`src/rtl/mem_stage_ctrl.sv`:
```
// rtl/mem_stage_ctrl.sv - MEM-stage load/store sequencer with req/ack data memory handshake
module mem_stage_ctrl #(
  parameter int TIMEOUT = 15
) (
  input  logic        i_clk,
  input  logic        i_reset,
  input  logic        i_exmem_valid,
  input  logic        i_exmem_memread,
  input  logic        i_exmem_memwrite,
  input  logic [2:0]  i_exmem_funct3,
  input  logic [63:0] i_exmem_addr,
  input  logic [63:0] i_exmem_wdata,
  output logic        o_dmem_req,
  output logic        o_dmem_we,
  output logic [1:0]  o_dmem_size,
  output logic [63:0] o_dmem_addr,
  output logic [63:0] o_dmem_wdata,
  input  logic        i_dmem_ack,
  input  logic        i_dmem_err,
  input  logic [63:0] i_dmem_rdata,
  output logic [63:0] o_read_data,
  output logic        o_pipe_stall,
  output logic        o_memwb_bubble,
  output logic        o_mem_fault,
  output logic [63:0] o_fault_addr
);

  typedef enum logic [1:0] {S_IDLE, S_BUSY, S_DONE} state_t;

  // Last BUSY cycle before the access is abandoned as timed out.
  localparam logic [7:0] L_CNT_LAST = 8'(TIMEOUT - 1);

  state_t      r_state;
  state_t      w_state_nxt;
  logic [7:0]  r_cnt;
  logic [2:0]  r_funct3;
  logic        r_is_load;
  logic        r_req;
  logic        r_we;
  logic [1:0]  r_size;
  logic [63:0] r_addr;
  logic [63:0] r_wdata;
  logic [63:0] r_read_data;
  logic        r_fault;
  logic [63:0] r_fault_addr;

  logic        w_access;
  logic        w_ack_ok;
  logic        w_fail;
  logic        w_stall;
  logic [63:0] w_ext;

  assign w_access = i_exmem_valid & (i_exmem_memread | i_exmem_memwrite);
  assign w_ack_ok = i_dmem_ack & ~i_dmem_err;
  // An ack on the last allowed cycle still completes normally; only a missing ack times out.
  assign w_fail   = (i_dmem_ack & i_dmem_err) | (~i_dmem_ack & (r_cnt == L_CNT_LAST));

  // State register.
  always_ff @(posedge i_clk) begin
    if (i_reset) r_state <= S_IDLE;
    else         r_state <= w_state_nxt;
  end

  // Next-state and stall/bubble decode; stall is masked during reset.
  always_comb begin
    w_state_nxt = r_state;
    w_stall     = 1'b0;
    case (r_state)
      S_IDLE: begin
        if (w_access) begin
          w_stall     = 1'b1;
          w_state_nxt = S_BUSY;
        end
      end
      S_BUSY: begin
        w_stall = 1'b1;
        if (w_ack_ok || w_fail) w_state_nxt = S_DONE;
      end
      S_DONE:  w_state_nxt = S_IDLE;
      default: w_state_nxt = S_IDLE;
    endcase
    if (i_reset) w_stall = 1'b0;
  end

  // Size/sign extension of the right-aligned read data, selected by the latched funct3.
  always_comb begin
    w_ext = i_dmem_rdata;
    case (r_funct3)
      3'b000:  w_ext = {{56{i_dmem_rdata[7]}},  i_dmem_rdata[7:0]};
      3'b001:  w_ext = {{48{i_dmem_rdata[15]}}, i_dmem_rdata[15:0]};
      3'b010:  w_ext = {{32{i_dmem_rdata[31]}}, i_dmem_rdata[31:0]};
      3'b100:  w_ext = {56'd0, i_dmem_rdata[7:0]};
      3'b101:  w_ext = {48'd0, i_dmem_rdata[15:0]};
      3'b110:  w_ext = {32'd0, i_dmem_rdata[31:0]};
      default: w_ext = i_dmem_rdata;
    endcase
  end

  // Request launch, completion capture and fault reporting.
  always_ff @(posedge i_clk) begin
    if (i_reset) begin
      r_cnt        <= 8'd0;
      r_funct3     <= 3'd0;
      r_is_load    <= 1'b0;
      r_req        <= 1'b0;
      r_we         <= 1'b0;
      r_size       <= 2'd0;
      r_addr       <= 64'd0;
      r_wdata      <= 64'd0;
      r_read_data  <= 64'd0;
      r_fault      <= 1'b0;
      r_fault_addr <= 64'd0;
    end else begin
      case (r_state)
        S_IDLE: begin
          if (w_access) begin
            r_addr    <= i_exmem_addr;
            r_wdata   <= i_exmem_wdata;
            r_size    <= i_exmem_funct3[1:0];
            r_funct3  <= i_exmem_funct3;
            r_is_load <= i_exmem_memread;
            r_we      <= ~i_exmem_memread;
            r_req     <= 1'b1;
            r_cnt     <= 8'd0;
          end
        end
        S_BUSY: begin
          r_cnt <= r_cnt + 8'd1;
          if (w_ack_ok) begin
            if (r_is_load) r_read_data <= w_ext;
            r_req <= 1'b0;
          end else if (w_fail) begin
            r_read_data  <= 64'd0;
            r_fault      <= 1'b1;
            r_fault_addr <= r_addr;
            r_req        <= 1'b0;
          end
        end
        S_DONE:  r_fault <= 1'b0;
        default: r_fault <= 1'b0;
      endcase
    end
  end

  assign o_dmem_req     = r_req;
  assign o_dmem_we      = r_we;
  assign o_dmem_size    = r_size;
  assign o_dmem_addr    = r_addr;
  assign o_dmem_wdata   = r_wdata;
  assign o_read_data    = r_read_data;
  assign o_pipe_stall   = w_stall;
  assign o_memwb_bubble = w_stall;
  assign o_mem_fault    = r_fault;
  assign o_fault_addr   = r_fault_addr;

endmodule

```
`config.mk`:
```
export PLATFORM = ihp-sg13g2
export DESIGN_NAME = mem_stage_ctrl
export DESIGN_NICKNAME = d
export VERILOG_FILES = /design/src/rtl/mem_stage_ctrl.sv
export SDC_FILE = /design/constraint.sdc
export NUM_CORES = 1
export LEC_CHECK = 0
export BUFFER_PORTS_ARGS = -buffer_cell sg13g2_buf_2
export CAP_MARGIN = 5
export CORE_ASPECT_RATIO = 0.7
export CORE_UTILIZATION = 55
export CTS_CLUSTER_SIZE = 5
export DETAILED_ROUTE_END_ITERATION = 8
export GPL_ROUTABILITY_DRIVEN = 1
export PLACE_DENSITY = 0.86
export REMOVE_ABC_BUFFERS = 1
export SETUP_SLACK_MARGIN = 0.4
export SYNTH_ARGS = -nofsm -noshare
export SYNTH_HDL_FRONTEND = slang
export SYNTH_SLANG_ARGS = --single-unit
```
`constraint.sdc`:
```
create_clock -name i_clk -period 2.2 [get_ports i_clk]
set_input_delay 0.11 -clock i_clk [delete_from_list [all_inputs] [get_ports i_clk]]
set_output_delay 0.11 -clock i_clk [all_outputs]
set_load 0.02 [all_outputs]
```
`ihp-sg13g2_excerpts/config.mk`:
```
# From ihp-sg13g2/config.mk (excerpt)
# The design's config.mk overrides what is set with ?=.
export DONT_USE_CELLS += \
sg13g2_lgcp_1 \
sg13g2_sighold \
sg13g2_slgcp_1 \
sg13g2_dfrbp_2
export IO_PLACER_V ?= Metal2
export IO_PLACER_H ?= Metal3
export CORE_MARGIN ?= 17.5
export PLACE_DENSITY ?= 0.65
export MIN_ROUTING_LAYER    ?= Metal2
export MAX_ROUTING_LAYER    ?= Metal5
```
`ihp-sg13g2_excerpts/tech.lef`:
```
# From ihp-sg13g2/lef/sg13g2_tech.lef (excerpt)
LAYER Metal1
  TYPE ROUTING ;
  DIRECTION HORIZONTAL ;
  PITCH 0.42 ;
  WIDTH 0.16 ;
END Metal1
LAYER Metal2
  TYPE ROUTING ;
  DIRECTION VERTICAL ;
  PITCH 0.48 ;
  WIDTH 0.20 ;
END Metal2
LAYER Metal3
  TYPE ROUTING ;
  DIRECTION HORIZONTAL ;
  PITCH 0.42 ;
  WIDTH 0.20 ;
END Metal3
LAYER Metal4
  TYPE ROUTING ;
  DIRECTION VERTICAL ;
  PITCH 0.48 ;
  WIDTH 0.20 ;
END Metal4
LAYER Metal5
  TYPE ROUTING ;
  DIRECTION HORIZONTAL ;
  PITCH 0.42 ;
  WIDTH 0.20 ;
END Metal5
# From ihp-sg13g2/lef/sg13g2_stdcell.lef (excerpt)
SITE CoreSite
  CLASS CORE ;
  SIZE 0.48 BY 3.78 ;
END CoreSite
```
`ihp-sg13g2_excerpts/setRC.tcl`:
```
# From ihp-sg13g2/setRC.tcl (excerpt)
# Resistance in kohm and capacitance in pF, per um of wire. Final timing uses extracted values instead.
set_layer_rc -layer Metal2 -resistance 2.53519E-03 -capacitance 1.69121E-04
set_layer_rc -layer Metal3 -resistance 1.54329E-03 -capacitance 1.82832E-04
set_layer_rc -layer Metal4 -resistance 6.31424E-04 -capacitance 1.66454E-04
set_layer_rc -layer Metal5 -resistance 6.84051E-04 -capacitance 8.57431E-05
set_wire_rc -signal -resistance 2.07259E-03 -capacitance 1.73072E-04
set_wire_rc -clock -resistance 2.48603E-03 -capacitance 1.44812E-04
```
`ihp-sg13g2_excerpts/cells.lib`:
```
/* Parts of the Liberty data used for synthesis and timing (excerpt, values as in the source). It
   holds, for a selection of cell families, the type with the most instances after synthesis of the
   first run. It also covers part of the worst setup path after synthesis of the first run. Some of
   that path's arcs have their delay table, in full. Of an arc's conditions, only those that set its
   delay on the path are kept. Other cells, attributes and tables are omitted. */
/* ihp-sg13g2/lib/sg13g2_stdcell_typ_1p20V_25C.lib */
library (sg13g2_stdcell_typ_1p20V_25C) {
  delay_model : table_lookup;
  capacitive_load_unit (1,pf);
  leakage_power_unit : "1pW";
  time_unit : "1ns";
  voltage_unit : "1V";
  nom_temperature : 25;
  nom_voltage : 1.2;
  operating_conditions (sg13g2_stdcell_typ_1p20V_25C) {
    process : 1;
    temperature : 25;
    voltage : 1.2;
  }
  lu_table_template (TIMING_DELAY_7x7ds1) {
    variable_1 : input_net_transition;
    variable_2 : total_output_net_capacitance;
  }
  cell (sg13g2_buf_4) {
    area : 14.5152;
    pin (X) {
      direction : "output";
      function : "A";
      timing () {
        related_pin : "A";
        timing_sense : positive_unate;
        timing_type : combinational;
        cell_fall (TIMING_DELAY_7x7ds1) {
          index_1 ("0.0186, 0.0966, 0.174, 0.3294, 0.6408, 1.263, 2.5074");
          index_2 ("0.001, 0.0936, 0.156, 0.2592, 0.432, 0.72, 1.2");
          values ( \
            "0.0624446, 0.126646, 0.162059, 0.219971, 0.3164, 0.47678, 0.744084", \
            "0.0998451, 0.165055, 0.200625, 0.258456, 0.354944, 0.515315, 0.782426", \
            "0.124525, 0.191821, 0.227359, 0.285247, 0.381483, 0.541902, 0.809068", \
            "0.159644, 0.231784, 0.267445, 0.325087, 0.421314, 0.581694, 0.848629", \
            "0.206049, 0.287523, 0.324136, 0.381138, 0.476863, 0.636349, 0.903047", \
            "0.260422, 0.356317, 0.393672, 0.451581, 0.546171, 0.704788, 0.970741", \
            "0.316414, 0.433542, 0.476436, 0.536923, 0.632485, 0.792146, 1.05667" \
          );
        }
      }
    }
    pin (A) {
      direction : "input";
      capacitance : 0.00370215;
    }
  }
  cell (sg13g2_dfrbpq_1) {
    area : 48.9888;
    cell_leakage_power : 510.516;
    pin (Q) {
      direction : "output";
      function : "IQ";
    }
    pin (CLK) {
      direction : "input";
      capacitance : 0.00276968;
    }
    pin (D) {
      direction : "input";
      capacitance : 0.00141962;
    }
    pin (RESET_B) {
      direction : "input";
      capacitance : 0.00508666;
    }
    ff (IQ,IQN) {
      clear : "RESET_B'";
      clocked_on : "CLK";
      next_state : "D";
    }
  }
  cell (sg13g2_mux2_2) {
    area : 19.9584;
    pin (X) {
      direction : "output";
      function : "(!S*A0)+(S*A1)";
      timing () {
        related_pin : "S";
        timing_sense : negative_unate;
        timing_type : combinational;
        when : "(A0 * !A1)";
        cell_fall (TIMING_DELAY_7x7ds1) {
          index_1 ("0.0186, 0.0966, 0.174, 0.3294, 0.6408, 1.263, 2.5074");
          index_2 ("0.001, 0.0468, 0.078, 0.1296, 0.216, 0.36, 0.6");
          values ( \
            "0.15996, 0.238554, 0.27659, 0.335951, 0.43254, 0.592519, 0.858846", \
            "0.193317, 0.272163, 0.310003, 0.369416, 0.466192, 0.626262, 0.892759", \
            "0.214624, 0.293276, 0.331283, 0.390525, 0.48729, 0.647503, 0.913652", \
            "0.245266, 0.323874, 0.36169, 0.42102, 0.517797, 0.677954, 0.944068", \
            "0.28999, 0.36845, 0.406695, 0.465923, 0.56268, 0.722743, 0.98889", \
            "0.352524, 0.431608, 0.469421, 0.528779, 0.62552, 0.785975, 1.05203", \
            "0.437078, 0.517357, 0.555379, 0.61486, 0.71183, 0.872073, 1.13843" \
          );
        }
      }
    }
    pin (A0) {
      direction : "input";
      capacitance : 0.00277208;
    }
    pin (A1) {
      direction : "input";
      capacitance : 0.00287527;
    }
    pin (S) {
      direction : "input";
      capacitance : 0.00504218;
    }
  }
  cell (sg13g2_nand2_1) {
    area : 7.2576;
    cell_leakage_power : 81.2456;
    pin (Y) {
      direction : "output";
      function : "!(A*B)";
    }
    pin (A) {
      direction : "input";
      capacitance : 0.00288593;
    }
    pin (B) {
      direction : "input";
      capacitance : 0.00297812;
    }
  }
  cell (sg13g2_nand4_1) {
    area : 10.8864;
    pin (Y) {
      direction : "output";
      function : "!(A*B*C*D)";
      timing () {
        related_pin : "C";
        timing_sense : negative_unate;
        timing_type : combinational;
        cell_fall (TIMING_DELAY_7x7ds1) {
          index_1 ("0.0186, 0.0966, 0.174, 0.3294, 0.6408, 1.263, 2.5074");
          index_2 ("0.001, 0.0234, 0.039, 0.0648, 0.108, 0.18, 0.3");
          values ( \
            "0.0791897, 0.257114, 0.379621, 0.581898, 0.920276, 1.48483, 2.42468", \
            "0.10484, 0.287102, 0.410026, 0.612881, 0.951772, 1.51633, 2.45636", \
            "0.122763, 0.31317, 0.436788, 0.639716, 0.978718, 1.5433, 2.48382", \
            "0.149237, 0.359991, 0.487556, 0.692292, 1.03187, 1.59691, 2.53813", \
            "0.184844, 0.43981, 0.57861, 0.793643, 1.13878, 1.70466, 2.64554", \
            "0.231357, 0.56474, 0.728882, 0.968928, 1.3381, 1.91894, 2.86522", \
            "0.305536, 0.750595, 0.96008, 1.24848, 1.67121, 2.30329, 3.28792" \
          );
        }
      }
    }
    pin (A) {
      direction : "input";
      capacitance : 0.00287103;
    }
    pin (B) {
      direction : "input";
      capacitance : 0.00301034;
    }
    pin (C) {
      direction : "input";
      capacitance : 0.00302907;
    }
    pin (D) {
      direction : "input";
      capacitance : 0.00299934;
    }
  }
  cell (sg13g2_nor2b_1) {
    area : 9.072;
    cell_leakage_power : 130.258;
    pin (Y) {
      direction : "output";
      function : "!(A+!B_N)";
    }
    pin (A) {
      direction : "input";
      capacitance : 0.00292348;
    }
    pin (B_N) {
      direction : "input";
      capacitance : 0.00226593;
    }
  }
}
```
Word-level counts from Yosys, hierarchy flattened. Index checks and enable logic that the tools add are counted.

Bits in registers: 275. Bits of input ports: 202. Output and inout port bits: 263.

Add/subtract/negate cells: 1. Equality and inequality tests: 13. Mux-type cells: 19. Bitwise gates (word level): 11. Reduce and logical (&&, ||, !) cells: 12.

Operators with widths (number): $pmux 64 s6 (1); $mux 64 (3); $pmux 8 s2 (1); $reduce_and 3->1 (4); $ne 2x2->1 const B (5); $eq 3x3->1 const B (3); $add 8x1->8 const B (1); $eq 8x4->1 const B (1); $mux 8 (1); $mux 1 (7); $pmux 1 s2 (3); $reduce_and 2->1 (3); $not 1->1 (5); $and 1x1->1 (4); $mux 2 (2); $pmux 2 s2 (1); $reduce_bool 2->1 (2); $eq 3x1->1 const B (1); $eq 3x2->1 const B (1); $logic_not 3->1 (1); $ne 3x3->1 const B (1); $eq 2x1->1 const B (1); $logic_not 2->1 (1); $or 1x1->1 (2); $logic_or 1x1->1 (1).

Longest topological paths before layout. Gate-level depths: netlist of the first run.

Depth after elaboration: 6. Gate-level depth with buffers: 8. Depth with buffers taken out: 4.

Least setup slack after synthesis of the first run. No wires, ideal clock.

Kind: register to register. Start: register r_cnt[2]. End: register r_fault_addr[3], in the netlist o_fault_addr[3]. Library setup time: 123 ps. Arrival: 1033 ps. Required time: 2077 ps. Setup slack: 1044 ps. Stages on the path, launching flop included: 8. Buffers on the path: 3. Cells stage by stage: dfrbpq_1 and2_2 nand4_1 buf_4 o21ai_1 buf_8 buf_8 mux2_2.

Word-level cells in the longest chain between the ends: 4.

RTL lines: from (decl) (RTL line 35) `logic [7:0] r_cnt;`; from (signal assigned) (RTL line 128) `r_cnt <= r_cnt + 8'd1;`; $eq 8x4->1 (RTL line 56) `assign w_fail = (i_dmem_ack & i_dmem_err) | (~i_dmem_ack & (r_cnt == L_CNT_LAST));`; $and 1x1->1 (RTL line 56); $or 1x1->1 (RTL line 56); $reduce_and 3->1 (no source line); to (signal assigned) (RTL line 135) `r_fault_addr <= r_addr;`; to (decl) (RTL line 45) `logic [63:0] r_fault_addr;`.

No other way between the ends. A chain may end at the register's enable or synchronous reset.

Worst setup path in the final report of the first run.
Start: input port i_exmem_memread. End: register r_wdata[44], in the netlist o_dmem_wdata[44].

Word-level cells in the longest chain between the ends: 3.

RTL lines: from (decl) (RTL line 8) `input logic i_exmem_memread,`; $or 1x1->1 (RTL line 53) `assign w_access = i_exmem_valid & (i_exmem_memread | i_exmem_memwrite);`; $and 1x1->1 (RTL line 53); $reduce_and 2->1 (no source line); to (signal assigned) (RTL line 118) `r_wdata <= i_exmem_wdata;`; to (decl) (RTL line 42) `logic [63:0] r_wdata;`.

No other way between the ends.

Use of the excerpt's cells after synthesis of the first run.
Cells by type: nand2_1 (number 322, area of all instances 2336.9 sq um); dfrbpq_1 (number 273, area of all instances 13373.9 sq um); nor2b_1 (number 167, area of all instances 1515.0 sq um); mux2_2 (number 52, area of all instances 1037.8 sq um); buf_4 (number 7, area of all instances 101.6 sq um); nand4_1 (number 3, area of all instances 32.7 sq um); types not in the excerpt (24) (number 492, area of all instances 5353.1 sq um); all cells (number 1316, area of all instances 23751.1 sq um).

Slew, load and delay along the worst setup path after synthesis of the first run. No wires, ideal clock.

Kind: register to register. Launch clock arrival: 0.0000 ns.

Arc by arc: dfrbpq_1 (timing arc CLK to Q, edge in and out rise to rise, input slew 0.0000 ns, fanout 5, load 0.0140 pF, cell delay 0.1853 ns, output arrival 0.1853 ns); and2_2 (timing arc A to X, edge in and out rise to rise, input slew 0.0672 ns, fanout 3, load 0.0092 pF, cell delay 0.1187 ns, output arrival 0.3040 ns); nand4_1 (timing arc C to Y, edge in and out rise to fall, input slew 0.0390 ns, fanout 1, load 0.0036 pF, cell delay 0.1062 ns, output arrival 0.4102 ns); buf_4 (timing arc A to X, edge in and out fall to fall, input slew 0.0813 ns, fanout 5, load 0.0180 pF, cell delay 0.1044 ns, output arrival 0.5147 ns); o21ai_1 (timing arc A1 to Y, edge in and out fall to rise, input slew 0.0307 ns, fanout 1, load 0.0087 pF, cell delay 0.1254 ns, output arrival 0.6401 ns); buf_8 (timing arc A to X, edge in and out rise to rise, input slew 0.1236 ns, fanout 10, load 0.0726 pF, cell delay 0.1310 ns, output arrival 0.7711 ns); buf_8 (timing arc A to X, edge in and out rise to rise, input slew 0.0527 ns, fanout 10, load 0.0509 pF, cell delay 0.0920 ns, output arrival 0.8631 ns); mux2_2 (timing arc S to X, edge in and out rise to fall, input slew 0.0398 ns, fanout 1, load 0.0014 pF, cell delay 0.1698 ns, output arrival 1.0329 ns).

Arrival: 1.0329 ns. Required time: 2.0770 ns. Setup slack: 1.0441 ns.

==> impl_metrics.json, run 1 <==
{
  "path_common_cell": "sg13g2_buf_1",
  "dpl_cell_area_um2": 29700,
  "dp_hpwl_um": 48800,
  "rsz_0062_raised_after_global_routing": "false",
  "capture_point_of_the_worst_reg_to_reg_path": "o_fault_addr[61]$_SDFFE_PP0P_",
  "netSwitchingPower_mw": 2.53,
  "internal-power_mw": 11.4,
  "detail_route.wl_per_cell_um": 32.6,
  "timing.setup.critical_path_class": "in -> reg",
  "cts_max_path_buffers": 3,
  "gpl.final_weighted_congestion": 0.608,
  "layout_nets": 2486,
  "post_drt_via_cell_ratio": 5.94,
  "largest_family_of_logic_cells_by_synthesized_area": "simple AND/OR/NAND/NOR gates",
  "timing.critical_path.from": "i_exmem_memread",
  "endpoint_kind": "flop",
  "path_max_fanout": 8,
  "r2r_cells": 7,
  "synth-compound-area-share_pct": 11.7,
  "synth.area.top_cells": "sg13g2_dfrbpq_1, sg13g2_nand2_1, sg13g2_nor2b_1",
  "layout.filler_cells": 1384,
  "critical_path.n_buffers_inverters": 5,
  "drive_above_1_share_pct": 25.9,
  "holdPathStages": 3,
  "die_width_um": 283,
  "synth_commonest_cells": "sg13g2_nand2_1, sg13g2_dfrbpq_1, sg13g2_nor2b_1",
  "h-tree-depth": 3,
  "worstHoldPathType": "in -> reg",
  "regToRegSetupSlack_ns": 0.55,
  "post_synth_mux_area_share_pct": 7.96,
  "yosys.cell_count.top_type": "sg13g2_nand2_1",
  "synth_warnings": 1,
  "floorplan.tapcells": 0,
  "seqCellArea_um2": 13400,
  "timing.final.max_slew_violations": 0,
  "first_iter_violations": 1212,
  "rows": 45,
  "die_outline_area_um2": 59200,
  "io_pins": 465,
  "first_pass_grt_wire_length_um": 107000,
  "max_cap_viol_count": 0,
  "final.min_clock_period_ns": 1.69,
  "multi_input_area_um2": 8920,
  "seqPwrFrac_pct": 50.5,
  "post_synth_instance_area_um2": 23800,
  "switching_share_pct": 18.2,
  "worst_slew_margin_rel_pct": 77.7,
  "timing.final.crit_share_pct": 76.6,
  "synth_xor_area_share_pct": 0,
  "synth-simple-area-share_pct": 17.9,
  "overflow_left_after_global_routing": 0,
  "worst_clock_skew_ns": 0.0160,
  "result_of_the_run": "finished, final reports clean",
  "vias": 13600,
  "initial_core_util_pct": 56.4,
  "power_density_nw_per_um2": 403,
  "grt_max_degree": 9,
  "antenna_found_initial": 0,
  "clk-insertion-delay-late_ns": 0.33,
  "critical_path_required_ns": 2.38,
  "power.share.clock_pct": 41.3,
  "layout-area-overhead-vs-synth_pct": 45.3,
  "worst_setup_path_endpoint": "o_dmem_wdata[44]$_SDFFE_PP0P_",
  "detail_route.drc_violations": 0,
  "firstDrtPassIters": 5,
  "cpLargestDelayFamily": "buffers and inverters",
  "critical_path_arrival_ns": 1.86,
  "clk_transition_reported_paths_ns": 0.02,
  "root_buffer": "sg13g2_buf_8",
  "critical_path.cell_chain": "dlygate4sd3_1, buf_2, o21ai_1, nor2_1, buf_1, buf_1, buf_1, nand2_1, a21oi_1",
  "detail-route-antenna-nets": 0,
  "final_design_area_no_fill_um2": 34500,
  "routed_wl_um": 74600,
  "ys_ff_latch": 273,
  "setup_viol_count_final": 0,
  "io_buffer_count": 464,
  "design.core.area_um2": 42100,
  "cells_after_synthesis": 1316,
  "synth_flop_cell": "sg13g2_dfrbpq_1",
  "netlist.area_leader.share_pct": 56.3,
  "worst_path_max_delay_cell": "sg13g2_dlygate4sd3_1",
  "comb_power_share_pct": 8.2,
  "end_of_flow_core_utilization_pct": 81.9,
  "stdcell_count": 2284,
  "hold_violations": 0,
  "max-vdd-ir-drop_uv": 6850,
  "cts.sinks": 273,
  "synth.avg_cell_area_um2": 18.0,
  "critical_path_cell_count": 9,
  "die_height_um": 209,
  "post-synth-top-area-cell": "sg13g2_dfrbpq_1",
  "cp-start-kind": "input pin",
  "worstMarginPinSlew_ns": 0.559,
  "antenna-diode-count": 0,
  "first_global_vias": 13200,
  "drv_fanout": 0,
  "cts_tree": "done",
  "dpl.cell_count": 2092,
  "maxClockFrequency_ghz": 0.593,
  "synth-seq-area-share_pct": 56.3,
  "leakagePower_nw": 810,
  "rr_startpoint": "r_state[0]$_SDFFE_PP0P_",
  "numCtsBuffers": 64,
  "grtUsageTotal_pct": 15.8,
  "synth.distinct_cells": 30,
  "worst_path_largest_cell_delay_ns": 0.34
}
## worst register-to-register path: cells and delay by family (launching register included)
| kind | cells | stage delay [ns] |
|---|---|---|
| muxes | 1 | 0.25 |
| buffers and inverters | 3 | 0.57 |
| AOI/OAI and AO/OA | 1 | 0.10 |
| and+or+nand+nor | 2 | 0.42 |
| DFF | 1 | 0.20 |
## logic make-up after synthesis
kind of cell	count (synthesis)
AO/OA/AOI/OAI	285
buffers and inverters	128
flip-flops	273
multiplexers	99
other	1
AND/OR/NAND/NOR	530
## per-stage QoR
step	worst slack (ns)	TNS (ns)	hold WS, ns	total power [mW]
after global routing	0.419	0	0.0159	14.2
after CTS	0.432	0	0.000617	13.8
after floorplan	-1.37	-228.13	0.163	7.54
after global placement	0.521	0	0.279	7.95
final	0.514	0	0.0343	13.9
after detailed placement	0.445	0	0.283	7.98
## worst min path at each step
stage	to	startpoint	slack (ns)
global route	o_dmem_addr[11]$_SDFFE_PP0P_	i_exmem_addr[11]	0.02
finish	o_dmem_addr[58]$_SDFFE_PP0P_	i_exmem_addr[58]	0.03
global placement	o_dmem_wdata[19]$_SDFFE_PP0P_	i_exmem_wdata[19]	0.28
floorplan	o_dmem_addr[0]$_SDFFE_PP0P_	i_reset	0.16
CTS	o_dmem_addr[54]$_SDFFE_PP0P_	i_exmem_addr[54]	0.0006
detailed placement	o_dmem_addr[39]$_SDFFE_PP0P_	i_exmem_addr[39]	0.28
## routing by layer
| metal | global-route usage (%) | part of all wire, % | routed length, um | vias to the layer above |
|---|---|---|---|---|
| Metal5 | 0 | 0.26 | 193 | - |
| Metal4 | 1.63 | 7.8 | 5810 | 17 |
| Metal3 | 22.3 | 39 | 29400 | 788 |
| Metal2 | 41.5 | 53 | 39200 | 6527 |
| Metal1 | - | - | - | 6234 |
## layout make-up
type                    instances  share of cell area, %
clock buffers                  65                   7.98
clock inverters                 1                 0.0210
inverters                       8                  0.126
multi-input cells             914                   25.8
flip-flops and latches        273                   38.8
tie cells                     273                   5.74
repair buffers                750                   21.5
## cells in the final DEF (no fill, tap or decap), types with 10 or more instances in the layout
cell	netlist	routed
sg13g2_tiehi	1	273
sg13g2_buf_8	22	10
sg13g2_buf_1	52	155
sg13g2_nor2b_1	167	167
sg13g2_mux2_1	47	47
sg13g2_o21ai_1	52	52
sg13g2_dlygate4sd3_1	0	124
sg13g2_dfrbpq_1	273	273
sg13g2_buf_2	28	470
sg13g2_a22oi_1	32	32
sg13g2_mux2_2	52	52
sg13g2_a21o_1	34	34
sg13g2_nand2_1	322	322
sg13g2_a21oi_1	166	166
sg13g2_buf_16	0	56
## registers in the layout, indices dropped and copies added, names as in the netlist
signal,cells
o_dmem_req,1
r_funct3,3
o_read_data,64
r_is_load,1
o_mem_fault,1
o_fault_addr,64
o_dmem_we,1
o_dmem_wdata,64
o_dmem_addr,64
r_cnt,8
r_state,2
## power groups by stage
stage,clock (mW),combinational [mW],sequential (mW)
global route,5.93,1.21,7.03
detailed placement,0,0.915,7.07
finish,5.75,1.14,7.02
global placement,0,0.891,7.06
CTS,5.68,1.06,7.02
floorplan,0,0.402,7.14
## timing repair
item | in CTS | in global routing
hold buffers | 123 | 1
setup endpoints to repair | 0 | 48
hold endpoints to repair | 123 | 1
setup buffers | 0 | 2
resized for setup | 0 | 1
(Power assumes the default switching activity.)
==> inputs of run 2 (changes only) <==
--- a/config.mk
+++ b/config.mk
@@ -8,11 +8,11 @@
 export BUFFER_PORTS_ARGS = -buffer_cell sg13g2_buf_2
 export CAP_MARGIN = 5
 export CORE_ASPECT_RATIO = 0.7
-export CORE_UTILIZATION = 55
+export CORE_UTILIZATION = 47
 export CTS_CLUSTER_SIZE = 5
 export DETAILED_ROUTE_END_ITERATION = 8
 export GPL_ROUTABILITY_DRIVEN = 1
-export PLACE_DENSITY = 0.86
+export PLACE_DENSITY = 0.78
 export REMOVE_ABC_BUFFERS = 1
 export SETUP_SLACK_MARGIN = 0.4
 export SYNTH_ARGS = -nofsm -noshare
==> constraint.sdc (replaced) <==
create_clock -name i_clk -period 1.4 [get_ports i_clk]
set_input_delay 0.07 -clock i_clk [delete_from_list [all_inputs] [get_ports i_clk]]
set_output_delay 0.07 -clock i_clk [all_outputs]
set_load 0.02 [all_outputs]
==> impl_metrics.json, run 2 (synthesis results as in run 1) <==
{
  "final.min_clock_period_ns": 1.26,
  "drive_above_1_share_pct": 44.3,
  "hold_slack_ns": 0.0480,
  "initial_core_util_pct": 47.8,
  "layout-area-overhead-vs-synth_pct": 69.9,
  "rr_startpoint": "r_cnt[3]$_SDFFE_PP0P_",
  "mostFrequentLayoutCells": "sg13g2_buf_2, sg13g2_tiehi, sg13g2_dfrbpq_1, sg13g2_nand2_2, sg13g2_nor2b_1",
  "dpl_cell_area_um2": 30300,
  "maxClockFrequency_ghz": 0.796,
  "detail-route-antenna-nets": 0,
  "seqCellArea_um2": 13400,
  "layout.cells.most_common": "sg13g2_buf_2",
  "cts_max_path_buffers": 3,
  "critical_path_required_ns": 1.60,
  "design.core.area_um2": 49700,
  "worstMarginPinSlew_ns": 0.455,
  "timing.final.max_slew_violations": 0,
  "antenna-diode-count": 0,
  "timing.setup.critical_path_class": "reg -> reg",
  "detail_route.drc_violations": 0,
  "power_density_nw_per_um2": 569,
  "first_pass_grt_wire_length_um": 101000,
  "rows": 49,
  "firstDrtPassIters": 5,
  "path_max_fanout": 8,
  "timing.critical_path.from": "r_cnt[3]$_SDFFE_PP0P_",
  "layout.filler_cells": 1563,
  "multi_input_area_um2": 10300,
  "rsz_0062_raised_after_global_routing": "true",
  "gpl.final_weighted_congestion": 0.619,
  "r2r_cells": 7,
  "setup_ws_ns": 0.144,
  "vias": 14200,
  "worst_setup_path_endpoint": "o_fault_addr[47]$_SDFFE_PP0P_",
  "final_design_area_no_fill_um2": 40400,
  "floorplan.tapcells": 0,
  "antenna_found_initial": 0,
  "leakagePower_nw": 1080,
  "worst_clock_skew_ns": 0.00613,
  "hold_violations": 0,
  "die_width_um": 304,
  "worstHoldPathType": "in -> reg",
  "result_of_the_run": "finished, final reports clean",
  "total_power_mw": 23.0,
  "timing.final.crit_share_pct": 89.7,
  "dpl.cell_count": 2128,
  "grt_max_degree": 9,
  "die_height_um": 223,
  "dp_slack_ns": -0.000949,
  "clk-insertion-delay-late_ns": 0.33,
  "max_cap_viol_count": 0,
  "cts_tree": "done",
  "capture_point_of_the_worst_reg_to_reg_path": "o_fault_addr[47]$_SDFFE_PP0P_",
  "endpoint_kind": "flop",
  "drv_fanout": 0,
  "regToRegSetupSlack_ns": 0.14,
  "first_iter_violations": 1142,
  "cp-start-kind": "flop",
  "grtUsageTotal_pct": 12.8,
  "worst_slew_margin_rel_pct": 81.8,
  "numCtsBuffers": 64,
  "layout_nets": 2604,
  "dp_hpwl_um": 48600,
  "setup_viol_count_final": 0,
  "stdcell_count": 2402,
  "cts.sinks": 273,
  "detail_route.wl_per_cell_um": 34.1,
  "clk_transition_reported_paths_ns": 0.02,
  "io_pins": 465,
  "first_global_vias": 13100,
  "overflow_left_after_global_routing": 0,
  "io_buffer_count": 464,
  "root_buffer": "sg13g2_buf_8",
  "die_outline_area_um2": 67700,
  "post_drt_via_cell_ratio": 5.89,
  "routed_wl_um": 82000,
  "max-vdd-ir-drop_uv": 13300,
  "critical_path_arrival_ns": 1.46,
  "h-tree-depth": 3
}
==> run 2: cell types whose count changed in the layout (fill, tap and decap cells not counted), sizes merged <==
cell         change
dlygate4sd3     +15
buf            +103
==> run 2: cell type report <==
cell class,instances,share of cell area [%]
repair buffers,868,29.4
clock inverters,1,0.0180
inverters,8,0.112
clock buffers,65,6.82
multi-input cells,914,25.5
tie cells,273,4.91
flip-flops and latches,273,33.2
==> run 2: power by group <==
group | internal (mW) | total [mW] | switching, mW
sequential | 10.9 | 11.1 | 0.149
combinational | 1.51 | 2.85 | 1.34
clock | 6.23 | 9.04 | 2.81
total | 18.7 | 23.0 | 4.30
==> run 2: worst min path at each step <==
stage	startpoint	endpoint	depth (start not counted)
floorplan	i_reset	o_dmem_addr[0]$_SDFFE_PP0P_	1
global placement	i_exmem_addr[49]	o_dmem_addr[49]$_SDFFE_PP0P_	3
detailed placement	i_exmem_addr[23]	o_dmem_addr[23]$_SDFFE_PP0P_	3
CTS	i_dmem_rdata[26]	o_read_data[26]$_SDFFE_PP0P_	4
global route	i_dmem_err	o_mem_fault$_SDFFE_PP0P_	4
finish	i_dmem_rdata[53]	o_read_data[53]$_SDFFE_PP0P_	4
==> run 2: routing by layer <==
metal / global-route usage [%] / vias up / wire length [um]
Metal2: 33.4 / 6805 / 43500
Metal4: 0.384 / 25 / 6930
Metal5: 0 / - / 243
Metal3: 19.4 / 826 / 31400
Metal1: - / 6494 / -
==> run 2: timing repair <==
action,in CTS,in global routing
hold buffers,139,0
resized for setup,138,485
pin swaps,35,180
gates cloned,0,0
hold endpoints to repair,140,0
setup buffers,32,37
endpoints found under the setup margin,267,272
==> run 2: critical path, stage by stage (launching register included) <==
cell and delay (ns):
sg13g2_dfrbpq_2 0.19, sg13g2_and2_2 0.11, sg13g2_nand4_1 0.14, sg13g2_o21ai_1 0.21, sg13g2_buf_8 0.15, sg13g2_buf_16 0.09, sg13g2_buf_8 0.07, sg13g2_mux2_2 0.18
==> run 2: stage by stage <==
stage                     utilization [%]  setup TNS [ns]
after floorplan                         -         -414.59
after global placement               61.0               0
after detailed placement             61.0       -0.000949
after CTS                            73.5               0
after global routing                 81.2               0
final                                81.2               0
